## src/rtl/matrix_cursor_ctrl.sv

```systemverilog
// Push-button cursor controller for a 6x6 cell grid: debounces five buttons, moves the
// decoder coordinates (mdc/mdl) with wrap-around and toggles the mark bit chosen by the decoder.
module matrix_cursor_ctrl #(
    parameter int DEBOUNCE_CYCLES = 16,
    parameter int BLINK_CYCLES    = 64,
    parameter int COLS            = 6,
    parameter int ROWS            = 6
) (
    input  logic        clk,
    input  logic        rst_n,
    input  logic        btn_up_n,
    input  logic        btn_down_n,
    input  logic        btn_left_n,
    input  logic        btn_right_n,
    input  logic        btn_ok_n,
    input  logic [5:0]  sel_in,
    output logic [2:0]  mdc,
    output logic [2:0]  mdl,
    output logic [35:0] mark,
    output logic        blink,
    output logic        commit,
    output logic        sel_err,
    output logic        busy
);

    localparam int DB_W = $clog2(DEBOUNCE_CYCLES + 1);
    localparam int BL_W = $clog2(BLINK_CYCLES + 1);
    localparam logic [DB_W-1:0] DB_LAST = DB_W'(DEBOUNCE_CYCLES - 1);
    localparam logic [BL_W-1:0] BL_LAST = BL_W'(BLINK_CYCLES - 1);
    localparam logic [2:0] COLS_L = 3'(COLS);
    localparam logic [2:0] ROWS_L = 3'(ROWS);

    typedef enum logic [1:0] {S_IDLE, S_MOVE, S_COMMIT, S_WAIT_REL} state_t;
    typedef enum logic [1:0] {D_UP, D_DOWN, D_LEFT, D_RIGHT} dir_t;

    // Button vector index: 0 up, 1 down, 2 left, 3 right, 4 ok. Levels are active-low (1 = released).
    logic [4:0]            btn_raw;
    logic [4:0]            sync1_q, sync2_q, level_q, level_d, press_q, press_d;
    logic [4:0][DB_W-1:0]  cnt_q, cnt_d;
    state_t                state_q, state_d;
    dir_t                  dir_q, dir_d;
    logic [2:0]            mdc_q, mdc_d, mdl_q, mdl_d;
    logic [35:0]           mark_q, mark_d;
    logic                  commit_q, commit_d, sel_err_q, sel_err_d;
    logic                  blink_q, blink_d;
    logic [BL_W-1:0]       blink_cnt_q, blink_cnt_d;

    assign btn_raw = {btn_ok_n, btn_right_n, btn_left_n, btn_down_n, btn_up_n};

    function automatic logic [2:0] dec_wrap(input logic [2:0] v, input logic [2:0] lim);
        if (v == 3'd0)     return lim - 3'd1;
        else if (v >= lim) return 3'd0;
        else               return v - 3'd1;
    endfunction

    function automatic logic [2:0] inc_wrap(input logic [2:0] v, input logic [2:0] lim);
        if (v >= lim - 3'd1) return 3'd0;
        else                 return v + 3'd1;
    endfunction

    always_comb begin
        level_d = level_q;
        cnt_d   = cnt_q;
        press_d = '0;
        for (int i = 0; i < 5; i++) begin
            if (sync2_q[i] == level_q[i]) begin
                cnt_d[i] = '0;
            end else if (cnt_q[i] == DB_LAST) begin
                level_d[i] = sync2_q[i];
                cnt_d[i]   = '0;
                press_d[i] = ~sync2_q[i];
            end else begin
                cnt_d[i] = cnt_q[i] + DB_W'(1);
            end
        end
    end

    always_comb begin
        state_d   = state_q;
        dir_d     = dir_q;
        mdc_d     = mdc_q;
        mdl_d     = mdl_q;
        mark_d    = mark_q;
        commit_d  = 1'b0;
        sel_err_d = 1'b0;
        case (state_q)
            S_IDLE: begin
                if (press_q[4])      state_d = S_COMMIT;
                else if (press_q[0]) begin dir_d = D_UP;    state_d = S_MOVE; end
                else if (press_q[1]) begin dir_d = D_DOWN;  state_d = S_MOVE; end
                else if (press_q[2]) begin dir_d = D_LEFT;  state_d = S_MOVE; end
                else if (press_q[3]) begin dir_d = D_RIGHT; state_d = S_MOVE; end
            end
            S_MOVE: begin
                case (dir_q)
                    D_UP:    mdl_d = dec_wrap(mdl_q, ROWS_L);
                    D_DOWN:  mdl_d = inc_wrap(mdl_q, ROWS_L);
                    D_LEFT:  mdc_d = dec_wrap(mdc_q, COLS_L);
                    default: mdc_d = inc_wrap(mdc_q, COLS_L);
                endcase
                state_d = S_WAIT_REL;
            end
            S_COMMIT: begin
                // sel_in is settled here: the cursor last changed at least one cycle earlier.
                if (sel_in < 6'd36) begin
                    mark_d   = mark_q ^ (36'd1 << sel_in);
                    commit_d = 1'b1;
                end else begin
                    sel_err_d = 1'b1;
                end
                state_d = S_WAIT_REL;
            end
            default: begin
                if (&level_q) state_d = S_IDLE;
            end
        endcase
    end

    always_comb begin
        blink_d     = blink_q;
        blink_cnt_d = blink_cnt_q + BL_W'(1);
        if (state_q == S_MOVE) begin
            blink_d     = 1'b1;
            blink_cnt_d = '0;
        end else if (blink_cnt_q == BL_LAST) begin
            blink_d     = ~blink_q;
            blink_cnt_d = '0;
        end
    end

    always_ff @(posedge clk or negedge rst_n) begin
        if (!rst_n) begin
            sync1_q     <= '1;
            sync2_q     <= '1;
            level_q     <= '1;
            cnt_q       <= '0;
            press_q     <= '0;
            state_q     <= S_IDLE;
            dir_q       <= D_UP;
            mdc_q       <= '0;
            mdl_q       <= '0;
            mark_q      <= '0;
            commit_q    <= 1'b0;
            sel_err_q   <= 1'b0;
            blink_q     <= 1'b0;
            blink_cnt_q <= '0;
        end else begin
            sync1_q     <= btn_raw;
            sync2_q     <= sync1_q;
            level_q     <= level_d;
            cnt_q       <= cnt_d;
            press_q     <= press_d;
            state_q     <= state_d;
            dir_q       <= dir_d;
            mdc_q       <= mdc_d;
            mdl_q       <= mdl_d;
            mark_q      <= mark_d;
            commit_q    <= commit_d;
            sel_err_q   <= sel_err_d;
            blink_q     <= blink_d;
            blink_cnt_q <= blink_cnt_d;
        end
    end

    assign mdc     = mdc_q;
    assign mdl     = mdl_q;
    assign mark    = mark_q;
    assign blink   = blink_q;
    assign commit  = commit_q;
    assign sel_err = sel_err_q;
    assign busy    = (state_q != S_IDLE);

endmodule
```

## config.mk

```make
export PLATFORM = asap7
export DESIGN_NAME = matrix_cursor_ctrl
export DESIGN_NICKNAME = d
export VERILOG_FILES = /design/src/rtl/matrix_cursor_ctrl.sv
export SDC_FILE = /design/constraint.sdc
export NUM_CORES = 1
export LEC_CHECK = 0
export BUFFER_PORTS_ARGS = -buffer_cell BUFx2_ASAP7_75t_R
export CORE_UTILIZATION = 50
export CORNER = TC
export DETAILED_ROUTE_END_ITERATION = 10
export PLACE_DENSITY_LB_ADDON = 0.1
export SETUP_SLACK_MARGIN = 2.0
export SYNTH_ARGS = -nofsm -noshare
export SYNTH_HDL_FRONTEND = slang
export SYNTH_SLANG_ARGS = --single-unit
```

## constraint.sdc

```tcl
# times in ps, capacitances in fF
create_clock -name clk -period 231 [get_ports clk]
set_input_delay 0 -clock clk [delete_from_list [all_inputs] [get_ports clk]]
set_output_delay 0 -clock clk [all_outputs]
set_load 0.5 [all_outputs]
```

After elaboration in Yosys (flattened, before gate mapping)
Index checks and enable logic that the tools add are counted.

storage, ports and cells
  register bits after elaboration = 101
  latch bits = 0
  RAM bits = 0
  memory bits (read-only) = 0
  word-level logic and storage cells = 137
  memories = 0

operators by class
  add/sub/neg operators = 10
  $mul = 0
  div/mod/pow operators = 0
  order comparisons = 5
  eq/ne operators = 16
  shifts and indexed selects = 1
  mux-type cells = 47
  bitwise gates (word level) = 14
  reductions and logical operators = 22

operators by type and width
  cell                                                                number
  5-bit two-way mux                                                   10
  1-bit by 6-bit << shifter with 36-bit output, first input constant  1
  36-bit bitwise XOR                                                  1
  5-bit by 1-bit adder with 5-bit output, second input constant       5
  5-bit by 4-bit == test with 1-bit output, second input constant     5
  2-bit two-way mux                                                   10
  3-bit two-way mux                                                   6
  2-bit AND reduction                                                 9
  1-bit two-way mux                                                   16
  7-bit two-way mux                                                   2
  1-bit inverter                                                      13
  3-bit >= comparator, second input constant                          4
  3-bit one-hot mux with 2 select lines                               2
  7-bit by 1-bit adder with 7-bit output, second input constant       1
  7-bit by 6-bit == test with 1-bit output, second input constant     1
  3-bit by 1-bit adder with 3-bit output, second input constant       2
  3-bit logical NOT                                                   2
  6-bit < comparator, second input constant                           1
  6-bit inequality test, second input constant                        1
  2-bit nonzero test                                                  3
  3-bit by 1-bit subtractor with 3-bit output, second input constant  2
  1-bit == test                                                       5
  5-bit AND reduction                                                 1
  2-bit by 1-bit == test with 1-bit output, second input constant     2
  other kinds (7)                                                     10

Longest topological paths before layout
Gate-level depths: netlist of the first run.

  depth in word-level cells = 6
  mapped depth = 6

Worst setup path after synthesis of the first run
OpenSTA, ideal clock, no wires.

  path type = register to register
  from = register blink_cnt_q[1]
  to = register blink_q (netlist: blink)
  library setup time = 26.5 ps
  arrival time = 202.3 ps
  required time = 204.5 ps
  setup slack = 2.2 ps
  stages on the path, launching flop included = 5
  cell sequence = DFFASRHQNx1 OR5x1 OR3x1 XNOR2x1 NAND2x2

between the ends
  word-level cells in the longest chain between the ends = 2

RTL lines
  element                                   line  source
  start: declaration                        46    logic [BL_W-1:0] blink_cnt_q, blink_cnt_d;
  start signal: assignment                  161   blink_cnt_q <= blink_cnt_d;
  7-bit by 6-bit == test with 1-bit output  125   end else if (blink_cnt_q == BL_LAST) begin
  2-bit nonzero test (no line)              --
  end signal: assignment                    160   blink_q <= blink_d;
  end: declaration                          45    logic blink_q, blink_d;

No other way between the ends.
A chain may end at the register's enable or synchronous reset.

Worst setup path in the final report of the first run
  from = register state_q[0]
  to = register mark_q[29] (netlist: mark[29])

between the ends
  word-level cells in the longest chain between the ends = 2

RTL lines
  element                        line  source
  start: declaration             40    state_t state_q, state_d;
  start signal: assignment       153   state_q <= state_d;
  2-bit == test                  86    case (state_q)
  2-bit AND reduction (no line)  --
  end signal: assignment         157   mark_q <= mark_d;
  end: declaration               43    logic [35:0] mark_q, mark_d;

No other way between the ends.

==> results of run 1 <==
-- cells by family (layout without fill, tap and decap cells) --
logic type / after synthesis / in the layout / share of synthesized area
xor+xnor: 48 / 48 / 0.1121
other cells: 1 / 101 / 0.0006334
compound gates: 24 / 24 / 0.04139
flops: 101 / 101 / 0.5545
buf+inv: 83 / 218 / 0.06123
simple gates: 170 / 170 / 0.2302
-- what timing repair did --
item,in CTS,in global routing
gates cloned,0,0
gates resized for setup,0,2
setup endpoints to repair,5,14
hold endpoints to repair,117,0
hold buffers,45,0
pin swaps,0,11
setup buffers,1,3
-- power by group --
| group | switching, mW | total [mW] | internal, mW |
|---|---|---|---|
| sequential | 0.0120 | 0.398 | 0.386 |
| clock | 0.171 | 0.271 | 0.0998 |
| combinational | 0.0500 | 0.0952 | 0.0452 |
| total | 0.233 | 0.764 | 0.531 |
-- area by class of cell --
cell class	count	area, µm²	share of cell area
multi-input cells	242	26.49	0.3042
well taps	86	2.508	0.02879
repair buffers	130	10.35	0.1188
flip-flops and latches	101	38.29	0.4396
clock inverters	4	0.5978	0.006863
inverters	73	3.281	0.03766
clock buffers	11	1.166	0.01339
tie cells	101	4.418	0.05072
-- Yosys cell counts --
cell and count:
DFFASRHQNx1 101, INVx1 69, AND3x1 54, XNOR2x2 34, AND4x1 32, NOR2x1 21
AND2x2 16, NAND2x1 12, OR3x1 12, XOR2x2 11, OR2x2 9, OA21x2 8
OAI21x1 6, BUFx2 5, AND5x1 4, AO21x1 4, INVx2 3, OR5x1 3
XNOR2x1 3, BUFx3 2, BUFx6f 2, OA211x2 2, OA31x2 2, AND2x4 1
AND3x2 1, AND3x4 1, AND4x2 1, AOI211x1 1, AOI22x1 1, BUFx4f 1
INVx4 1, NAND2x2 1, NOR2x2 1, OR4x1 1, TIEHIx1 1
-- worst min-delay path, stage by stage --
cell and delay, ps:
BUFx2 15, BUFx2 26, AND4x1 22, XNOR2x2 25
-- per-layer routing --
metal  up-vias  track usage  share of wire
M4          39      0.02997          0.067
M7           -            0              0
M6           0            0              0
M1        1744            -              -
M5           0      0.01825          0.022
M3         184       0.1627           0.52
M2        2464       0.1714           0.39
-- sequential cells by signal (all words and copies together) (netlist names), 2 cells and up --
name,cells
dir_q,2
mdl,3
sync2_q,5
cnt_q,25
mark,36
level_q,5
press_q,5
sync1_q,5
mdc,3
state_q,2
blink_cnt_q,7
-- how the worst min path moves through the flow --
stage	startpoint	to	slack (ps)	cells past startpoint
after CTS	sel_in[4]	mark[19]	0.4	4
final	sel_in[4]	mark[27]	5	4
after detailed placement	btn_down_n	sync1_q[1]	5	1
after floorplan	rst_n	level_q[0]	-27	0
after global placement	btn_down_n	sync1_q[1]	5	1
after global routing	sel_in[4]	mark[19]	2	4
==> metrics.cfg, run 1 <==
[yosys]
yosysSeqAreaShare = 0.5545
syn_area_um2 = 69.05
synthCells = 427
ys_types = 35
syn_avg_cell_area_um2 = 0.1617
synth_top_area_share = 0.5545
synth_area_leaders = DFFASRHQNx1 55%, XNOR2x2 7.9%, AND3x1 6.8%, AND4x1 4.7%, INVx1 4.4%
synth.largest_area_cell = DFFASRHQNx1
yosysWarnings = 1
synth-seq-cells = 101

[critical_path]
crit_path_end_kind = flop
path_max_fanout = 6
cp_data_required_time_ps = 281
crit_slowest_cell = DFFASRHQNx1
critPathBufInv = 2
critical_path_class = flop to flop
cp-start-kind = flop
cp-endpoint = mark[29]
arrival_ps = 281
critPathLaunch = state_q[0]
rr_endpoint = mark[29]
worst-path-stages = 5
regToRegSetupSlack_ps = 0.3
reg2reg_depth = 5
crit_path_max_incr_delay_ps = 74
path_cells = BUFx6f > AND4x1 > BUFx3 > AND3x1 > XNOR2x2
path_delay_family = flip-flops
rr_startpoint = state_q[0]

[sta]
fin_hold_ws_ps = 4.687
fin_crit_sh = 0.9985
hold_viol_final = 0
fin_tns_setup_ps = 0
fin_worst_skew_ps = 4.999
max_slew_margin = 0.5354
worst_pin_slew_ps = 148.7
setup_viol_count_final = 0
setup_slack_ps = 0.3473
fmax_mhz = 4336
slew_violations = 0
rsz0062_at_grt = true
layout_min_cycle_time_ps = 230.7

[global_routing]
grt_usage = 0.07807
grt.overflow.total = 0
grt_pass1_wl_um = 1931
first_global_vias = 4202
grt_max_degree = 31

[placement]
dp.cells = 684
place.gp.congestion = 0.5275
place_hpwl_um = 843.7
io_buffers = 58
dpl_cell_area_um2 = 81.53
place_ws_ps = -4.111

[power]
p_total_mw = 0.7642
power_density_nw_per_um2 = 8774
power_leakage_nw = 69.34
ir_drop_uv = 3881

[routing]
dr_wl_m4_um = 78
drc = 0
drt_pass1_iterations = 3
m2_length_um = 450
vias = 4431
wl_m3_um = 606
drtIter0Drc = 94
routed_wl_um = 1161
drt.antenna.violating_nets = 0
wl_per_cell_um = 1.552
viasPerCell = 5.924

[die]
ioPinCount = 59
start_util = 0.5076
core_area_um2 = 136.0
dieArea_um2 = 189.1
row_count = 43
die_h_um = 13.75
die_w_um = 13.75

[final_layout]
nets = 671
design_area_um2 = 87.10
final_common_cell = BUFx2
drive_gt1_frac = 0.3580
fin_util = 0.6402
num_antenna_cells = 0
final_cell_mix = 103 x BUFx2, 101 x DFFASRHQNx1, 101 x TIEHIx1
finalNonFillerCells = 748
n_fill_cell = 765
areaGrowthSynthToFinish_pct = 26.14

[clocking]
cts_tree = built
cts.sinks = 101
cts_root_buffer = BUFx4
cts_buffers = 9
clk_pin_slew_ps = 28
clkLatencyLatePin_ps = 67
htreeDepth = 3
clock_path_buffers = 2

[outcome]
status = complete, no violations

[min_path]
worstHoldPathType = input pin to flop

[flow_run]
cap_violations = 0

No activity file was read; power rests on OpenSTA's default activity.
==> run 2: changes to the inputs <==
- CTS_BUF_LIST: default -> BUFx4_ASAP7_75t_R BUFx8_ASAP7_75t_R
==> metrics.cfg, run 2 (same netlist as run 1, synthesis figures left out) <==
[outcome]
status = complete, no violations

[final_layout]
final_cell_mix = 102 x BUFx2, 101 x DFFASRHQNx1, 101 x TIEHIx1
areaGrowthSynthToFinish_pct = 26.18  ; about the same
drive_gt1_frac = 0.3580  ; unchanged
ff_latch_area_um2 = 38.29  ; unchanged
largest_reg_flops = 36  ; unchanged
nets = 671  ; unchanged
final_common_cell = BUFx2
n_fill_cell = 763  ; -0.26%
multi_input_area_um2 = 26.49  ; unchanged
finalNonFillerCells = 748  ; unchanged
num_antenna_cells = 0  ; unchanged

[flow_run]
cap_violations = 0  ; unchanged

[critical_path]
reg2reg_depth = 5  ; unchanged
cp_data_required_time_ps = 281  ; about the same
critPathLaunch = state_q[0]
rr_endpoint = mark[29]
arrival_ps = 281  ; about the same
rr_startpoint = state_q[0]
regToRegSetupSlack_ps = 0.6  ; about the same
path_max_fanout = 6  ; unchanged
crit_path_end_kind = flop
critical_path_class = flop to flop
cp-endpoint = mark[29]
cp-start-kind = flop

[sta]
fmax_mhz = 4341  ; +0.12%
worst_pin_slew_ps = 148.7  ; unchanged
max_slew_margin = 0.5354  ; unchanged
hold_viol_final = 0  ; unchanged
fin_crit_sh = 0.9973  ; -0.001219
layout_min_cycle_time_ps = 230.4  ; -0.2815 ps
rsz0062_at_grt = true
fin_tns_setup_ps = 0  ; unchanged
setup_slack_ps = 0.6289  ; +0.2815 ps
setup_viol_count_final = 0  ; unchanged
slew_violations = 0  ; unchanged
fin_worst_skew_ps = 4.578  ; -0.4206 ps

[global_routing]
grt_usage = 0.07807  ; unchanged
grt.overflow.total = 0  ; unchanged
grt_pass1_wl_um = 1931  ; unchanged
grt_max_degree = 31  ; unchanged
first_global_vias = 4202  ; unchanged

[routing]
drt.antenna.violating_nets = 0  ; unchanged
routed_wl_um = 1162  ; about the same
drtIter0Drc = 90  ; -4.3%
vias = 4440  ; +0.20%
drc = 0  ; unchanged
drt_pass1_iterations = 3  ; unchanged
wl_per_cell_um = 1.553  ; about the same
viasPerCell = 5.936  ; +0.20%

[clocking]
clkLatencyLatePin_ps = 67  ; about the same
htreeDepth = 3  ; unchanged
cts_tree = built
cts_root_buffer = BUFx4
clk_pin_slew_ps = 28  ; about the same
clock_path_buffers = 2  ; unchanged
cts.sinks = 101  ; unchanged
cts_buffers = 9  ; unchanged

[power]
ir_drop_uv = 4066  ; +4.8%
power_leakage_nw = 69.39  ; about the same
power_density_nw_per_um2 = 8812  ; +0.44%

[die]
start_util = 0.5076  ; unchanged
core_area_um2 = 136.0  ; unchanged
die_h_um = 13.75  ; unchanged
dieArea_um2 = 189.1  ; unchanged
die_w_um = 13.75  ; unchanged
row_count = 43  ; unchanged
ioPinCount = 59  ; unchanged

[placement]
place.gp.congestion = 0.5275  ; unchanged
dp.cells = 684  ; unchanged
place_hpwl_um = 843.7  ; unchanged
io_buffers = 58  ; unchanged
place_ws_ps = -4.111  ; unchanged

[min_path]
worstHoldPathType = input pin to flop
worstHoldStart = sel_in[4]
min_path_cells = 4  ; unchanged

## run 2: per-stage QoR
stage,area [µm²],hold slack [ps],util,power [mW]
detailed placement,81.53,5.483,0.5993,0.4927
global placement,81.53,5.469,0.5993,0.4915
CTS,86.75,0.3039,0.6377,0.7744
global route,87.13,2.046,0.6404,0.7945
finish,87.13,4.628,0.6404,0.7678
floorplan,73.42,-26.67,-,0.4634
## run 2: worst min path at each step
| stage | endpoint | slack, ps |
|---|---|---|
| finish | mark[27] | 5 |
| global route | mark[19] | 2 |
| CTS | mark[19] | 0.3 |
| detailed placement | sync1_q[1] | 5 |
| global placement | sync1_q[1] | 5 |
| floorplan | level_q[0] | -27 |
## run 2: layer usage
layer	wire, µm	track usage	part of all wire
M5	26	0.01825	0.022
M3	606	0.1627	0.52
M2	450	0.1714	0.39
M7	0	0	0
M4	78	0.02997	0.067
M6	0	0	0
## run 2: power breakdown
part	total (mW)	switching, mW	internal (mW)
logic	0.0952	0.0500	0.0452
registers	0.398	0.0121	0.386
clock network	0.275	0.172	0.103
## run 2: layout make-up
| class | instances | share of cell area |
|---|---|---|
| multi-input cells | 242 | 0.3040 |
| tie cells | 101 | 0.05070 |
| repair buffers | 130 | 0.1188 |
| clock inverters | 4 | 0.006861 |
| well taps | 86 | 0.02878 |
| inverters | 73 | 0.03765 |
| clock buffers | 11 | 0.01372 |
| flip-flops and latches | 101 | 0.4394 |
## run 2: worst max-delay path: stages (launching register included)
cell,delay [ps]
DFFASRHQNx1,74
BUFx6f,26
AND4x1,36
BUFx3,26
AND3x1,28
XNOR2x2,24
## run 2: repair_timing
action / in CTS / in global routing
pin swaps: 0 / 11
setup buffers: 1 / 3
setup endpoints to repair: 5 / 14
hold endpoints to repair: 118 / 0
resized for setup: 0 / 2
hold buffers: 45 / 0
==> run 3: changes to the inputs <==
- CORE_ASPECT_RATIO: default -> 0.5
- CORE_MARGIN: default -> 2
==> metrics.cfg, run 3 (same netlist as run 1, synthesis figures left out) <==
[outcome]
violations = negative setup slack
status = complete, but fails checks

[final_layout]
nets = 668  ; -0.45%
largest_reg_flops = 36  ; unchanged
multi_input_area_um2 = 26.52  ; +0.11%
ff_latch_area_um2 = 38.29  ; unchanged
drive_gt1_frac = 0.3591  ; +0.001085
final_cell_mix = 104 x BUFx2, 101 x DFFASRHQNx1, 101 x TIEHIx1
final_common_cell = BUFx2
areaGrowthSynthToFinish_pct = 24.03
finalNonFillerCells = 720  ; -3.7%
fin_util = 0.6399  ; about the same
n_fill_cell = 730  ; -4.3%
num_antenna_cells = 0  ; unchanged

[power]
power_density_nw_per_um2 = 9055  ; +2.8%
power_frac_clock = 0.364  ; +0.006
ir_drop_uv = 4144  ; +1.9%
intPower_mw = 0.5403  ; +1.1%
switching_power_mw = 0.2352  ; +0.69%
comb_power_share = 0.123  ; about the same
power_leakage_nw = 67.62  ; -2.5%
switching_share = 0.3032  ; -0.0009524
power_frac_seq = 0.513  ; -0.005

[routing]
wl_m3_um = 559  ; -7.8%
vias = 4468  ; +0.63%
dr_wl_m4_um = 97  ; +24%
wl_per_cell_um = 1.642  ; +5.7%
m2_length_um = 491  ; +9.1%
drtIter0Drc = 143  ; +59%
drc = 0  ; unchanged
routed_wl_um = 1182  ; +1.7%
viasPerCell = 6.206  ; +4.5%
drt.antenna.violating_nets = 0  ; unchanged
drt_pass1_iterations = 2  ; -1

[sta]
setup_viol_count_final = 3  ; +3
rsz0062_at_grt = true
layout_min_cycle_time_ps = 231.7  ; +1.365 ps
fin_worst_skew_ps = 4.599  ; +0.02074 ps
worst_pin_slew_ps = 193.9  ; +45.19 ps
hold_viol_final = 0  ; unchanged
slew_violations = 0  ; unchanged
fmax_mhz = 4315  ; -0.59%
fin_tns_setup_ps = -1.652  ; -1.652 ps
setup_slack_ps = -0.7364  ; -1.365 ps
max_slew_margin = 0.3942  ; -0.1412
fin_crit_sh = 1.003  ; +0.005910
fin_hold_ws_ps = 7.507  ; +2.879 ps

[die]
start_util = 0.5159  ; +0.008350
dieArea_um2 = 253.8  ; +34%
ioPinCount = 59  ; unchanged
die_h_um = 12.31  ; -10%
die_w_um = 20.62  ; +50%
core_area_um2 = 133.8  ; -1.6%
row_count = 30  ; -30%

[clocking]
cts.sinks = 101  ; unchanged
clk_pin_slew_ps = 30  ; +2 ps
cts_root_buffer = BUFx4
cts_buffers = 9  ; unchanged
htreeDepth = 3  ; unchanged
clkLatencyLatePin_ps = 66  ; about the same
cts_tree = built
clock_path_buffers = 2  ; unchanged

[critical_path]
arrival_ps = 279  ; -2 ps
crit_path_end_kind = flop
cp_data_required_time_ps = 278  ; -3 ps
path_max_fanout = 7  ; +1
cp-start-kind = flop
critical_path_class = flop to flop

[min_path]
worstHoldPathType = input pin to asynchronous set/reset pin

[global_routing]
grt_max_degree = 40  ; +29%
grt_usage = 0.05801  ; -0.02006
grt.overflow.total = 0  ; unchanged
first_global_vias = 4016  ; -4.4%
grt_pass1_wl_um = 1941  ; +0.52%

[placement]
place_hpwl_um = 883.8  ; +4.8%
dp.cells = 656  ; -4.1%
place_ws_ps = 1.734  ; +5.844 ps
place.gp.congestion = 0.5398  ; +2.3%
io_buffers = 58  ; unchanged

[flow_run]
cap_violations = 0  ; unchanged

[run 3: repair_timing]
action | in CTS | in global routing
hold endpoints to repair | 55 | 1
endpoints found under the setup margin | 3 | 10
setup buffers | 1 | 0
hold buffers | 46 | 1
pin swaps | 7 | 1
resized for setup | 0 | 2
[run 3: path summary, 6_finish.rpt]
kind | startpoint | to | slack, ps | cells after the start
worst min-delay path | rst_n | mark[12] | 8 | 6
worst max-delay path | state_q[0] | mark[15] | -0.7 | 4
max in group asynchronous | rst_n | sync2_q[2] | 97 | 6
worst max register to register | state_q[0] | mark[15] | -0.7 | 4
min in group clk | sel_in[3] | commit | 11 | 5
worst min register to register | sync1_q[0] | sync2_q[0] | 43 | 1
[run 3: cell type report]
class,count,area share
sequential,101,0.4471
tie,101,0.05158
inverter,73,0.03830
clock buffer,11,0.01481
multi-input combinational,242,0.3097
timing repair buffer,127,0.1134
clock inverter,5,0.004767
tap,60,0.02043
[run 3: through the flow]
step | power (mW) | instance area, µm²
floorplan | 0.4634 | 73.42
global placement | 0.4915 | 80.42
detailed placement | 0.4930 | 80.42
CTS | 0.7796 | 85.54
global route | 0.8016 | 85.64
finish | 0.7755 | 85.64
[run 3: critical path, cell delays in order, from the launching register on]
cell and delay, ps:
DFFASRHQNx1 75, BUFx3 27, AND4x2 47, AND4x1 39, XNOR2x1 23
[run 3: per-layer routing]
layer | vias up | part of all wire | global-route usage
M1 | 1738 | - | -
M2 | 2473 | 0.42 | 0.1413
M3 | 221 | 0.47 | 0.1108
M4 | 36 | 0.082 | 0.01863
M5 | 0 | 0.029 | 0.01232
M6 | 0 | 0 | 0
M7 | - | 0 | 0
[run 3: power groups by stage]
stage / clock (mW) / combinational (mW) / sequential, mW
after global placement: 0 / 0.0812 / 0.410
after floorplan: 0 / 0.0516 / 0.412
after global routing: 0.302 / 0.101 / 0.399
final: 0.282 / 0.0954 / 0.398
after CTS: 0.287 / 0.0949 / 0.398
after detailed placement: 0 / 0.0823 / 0.411
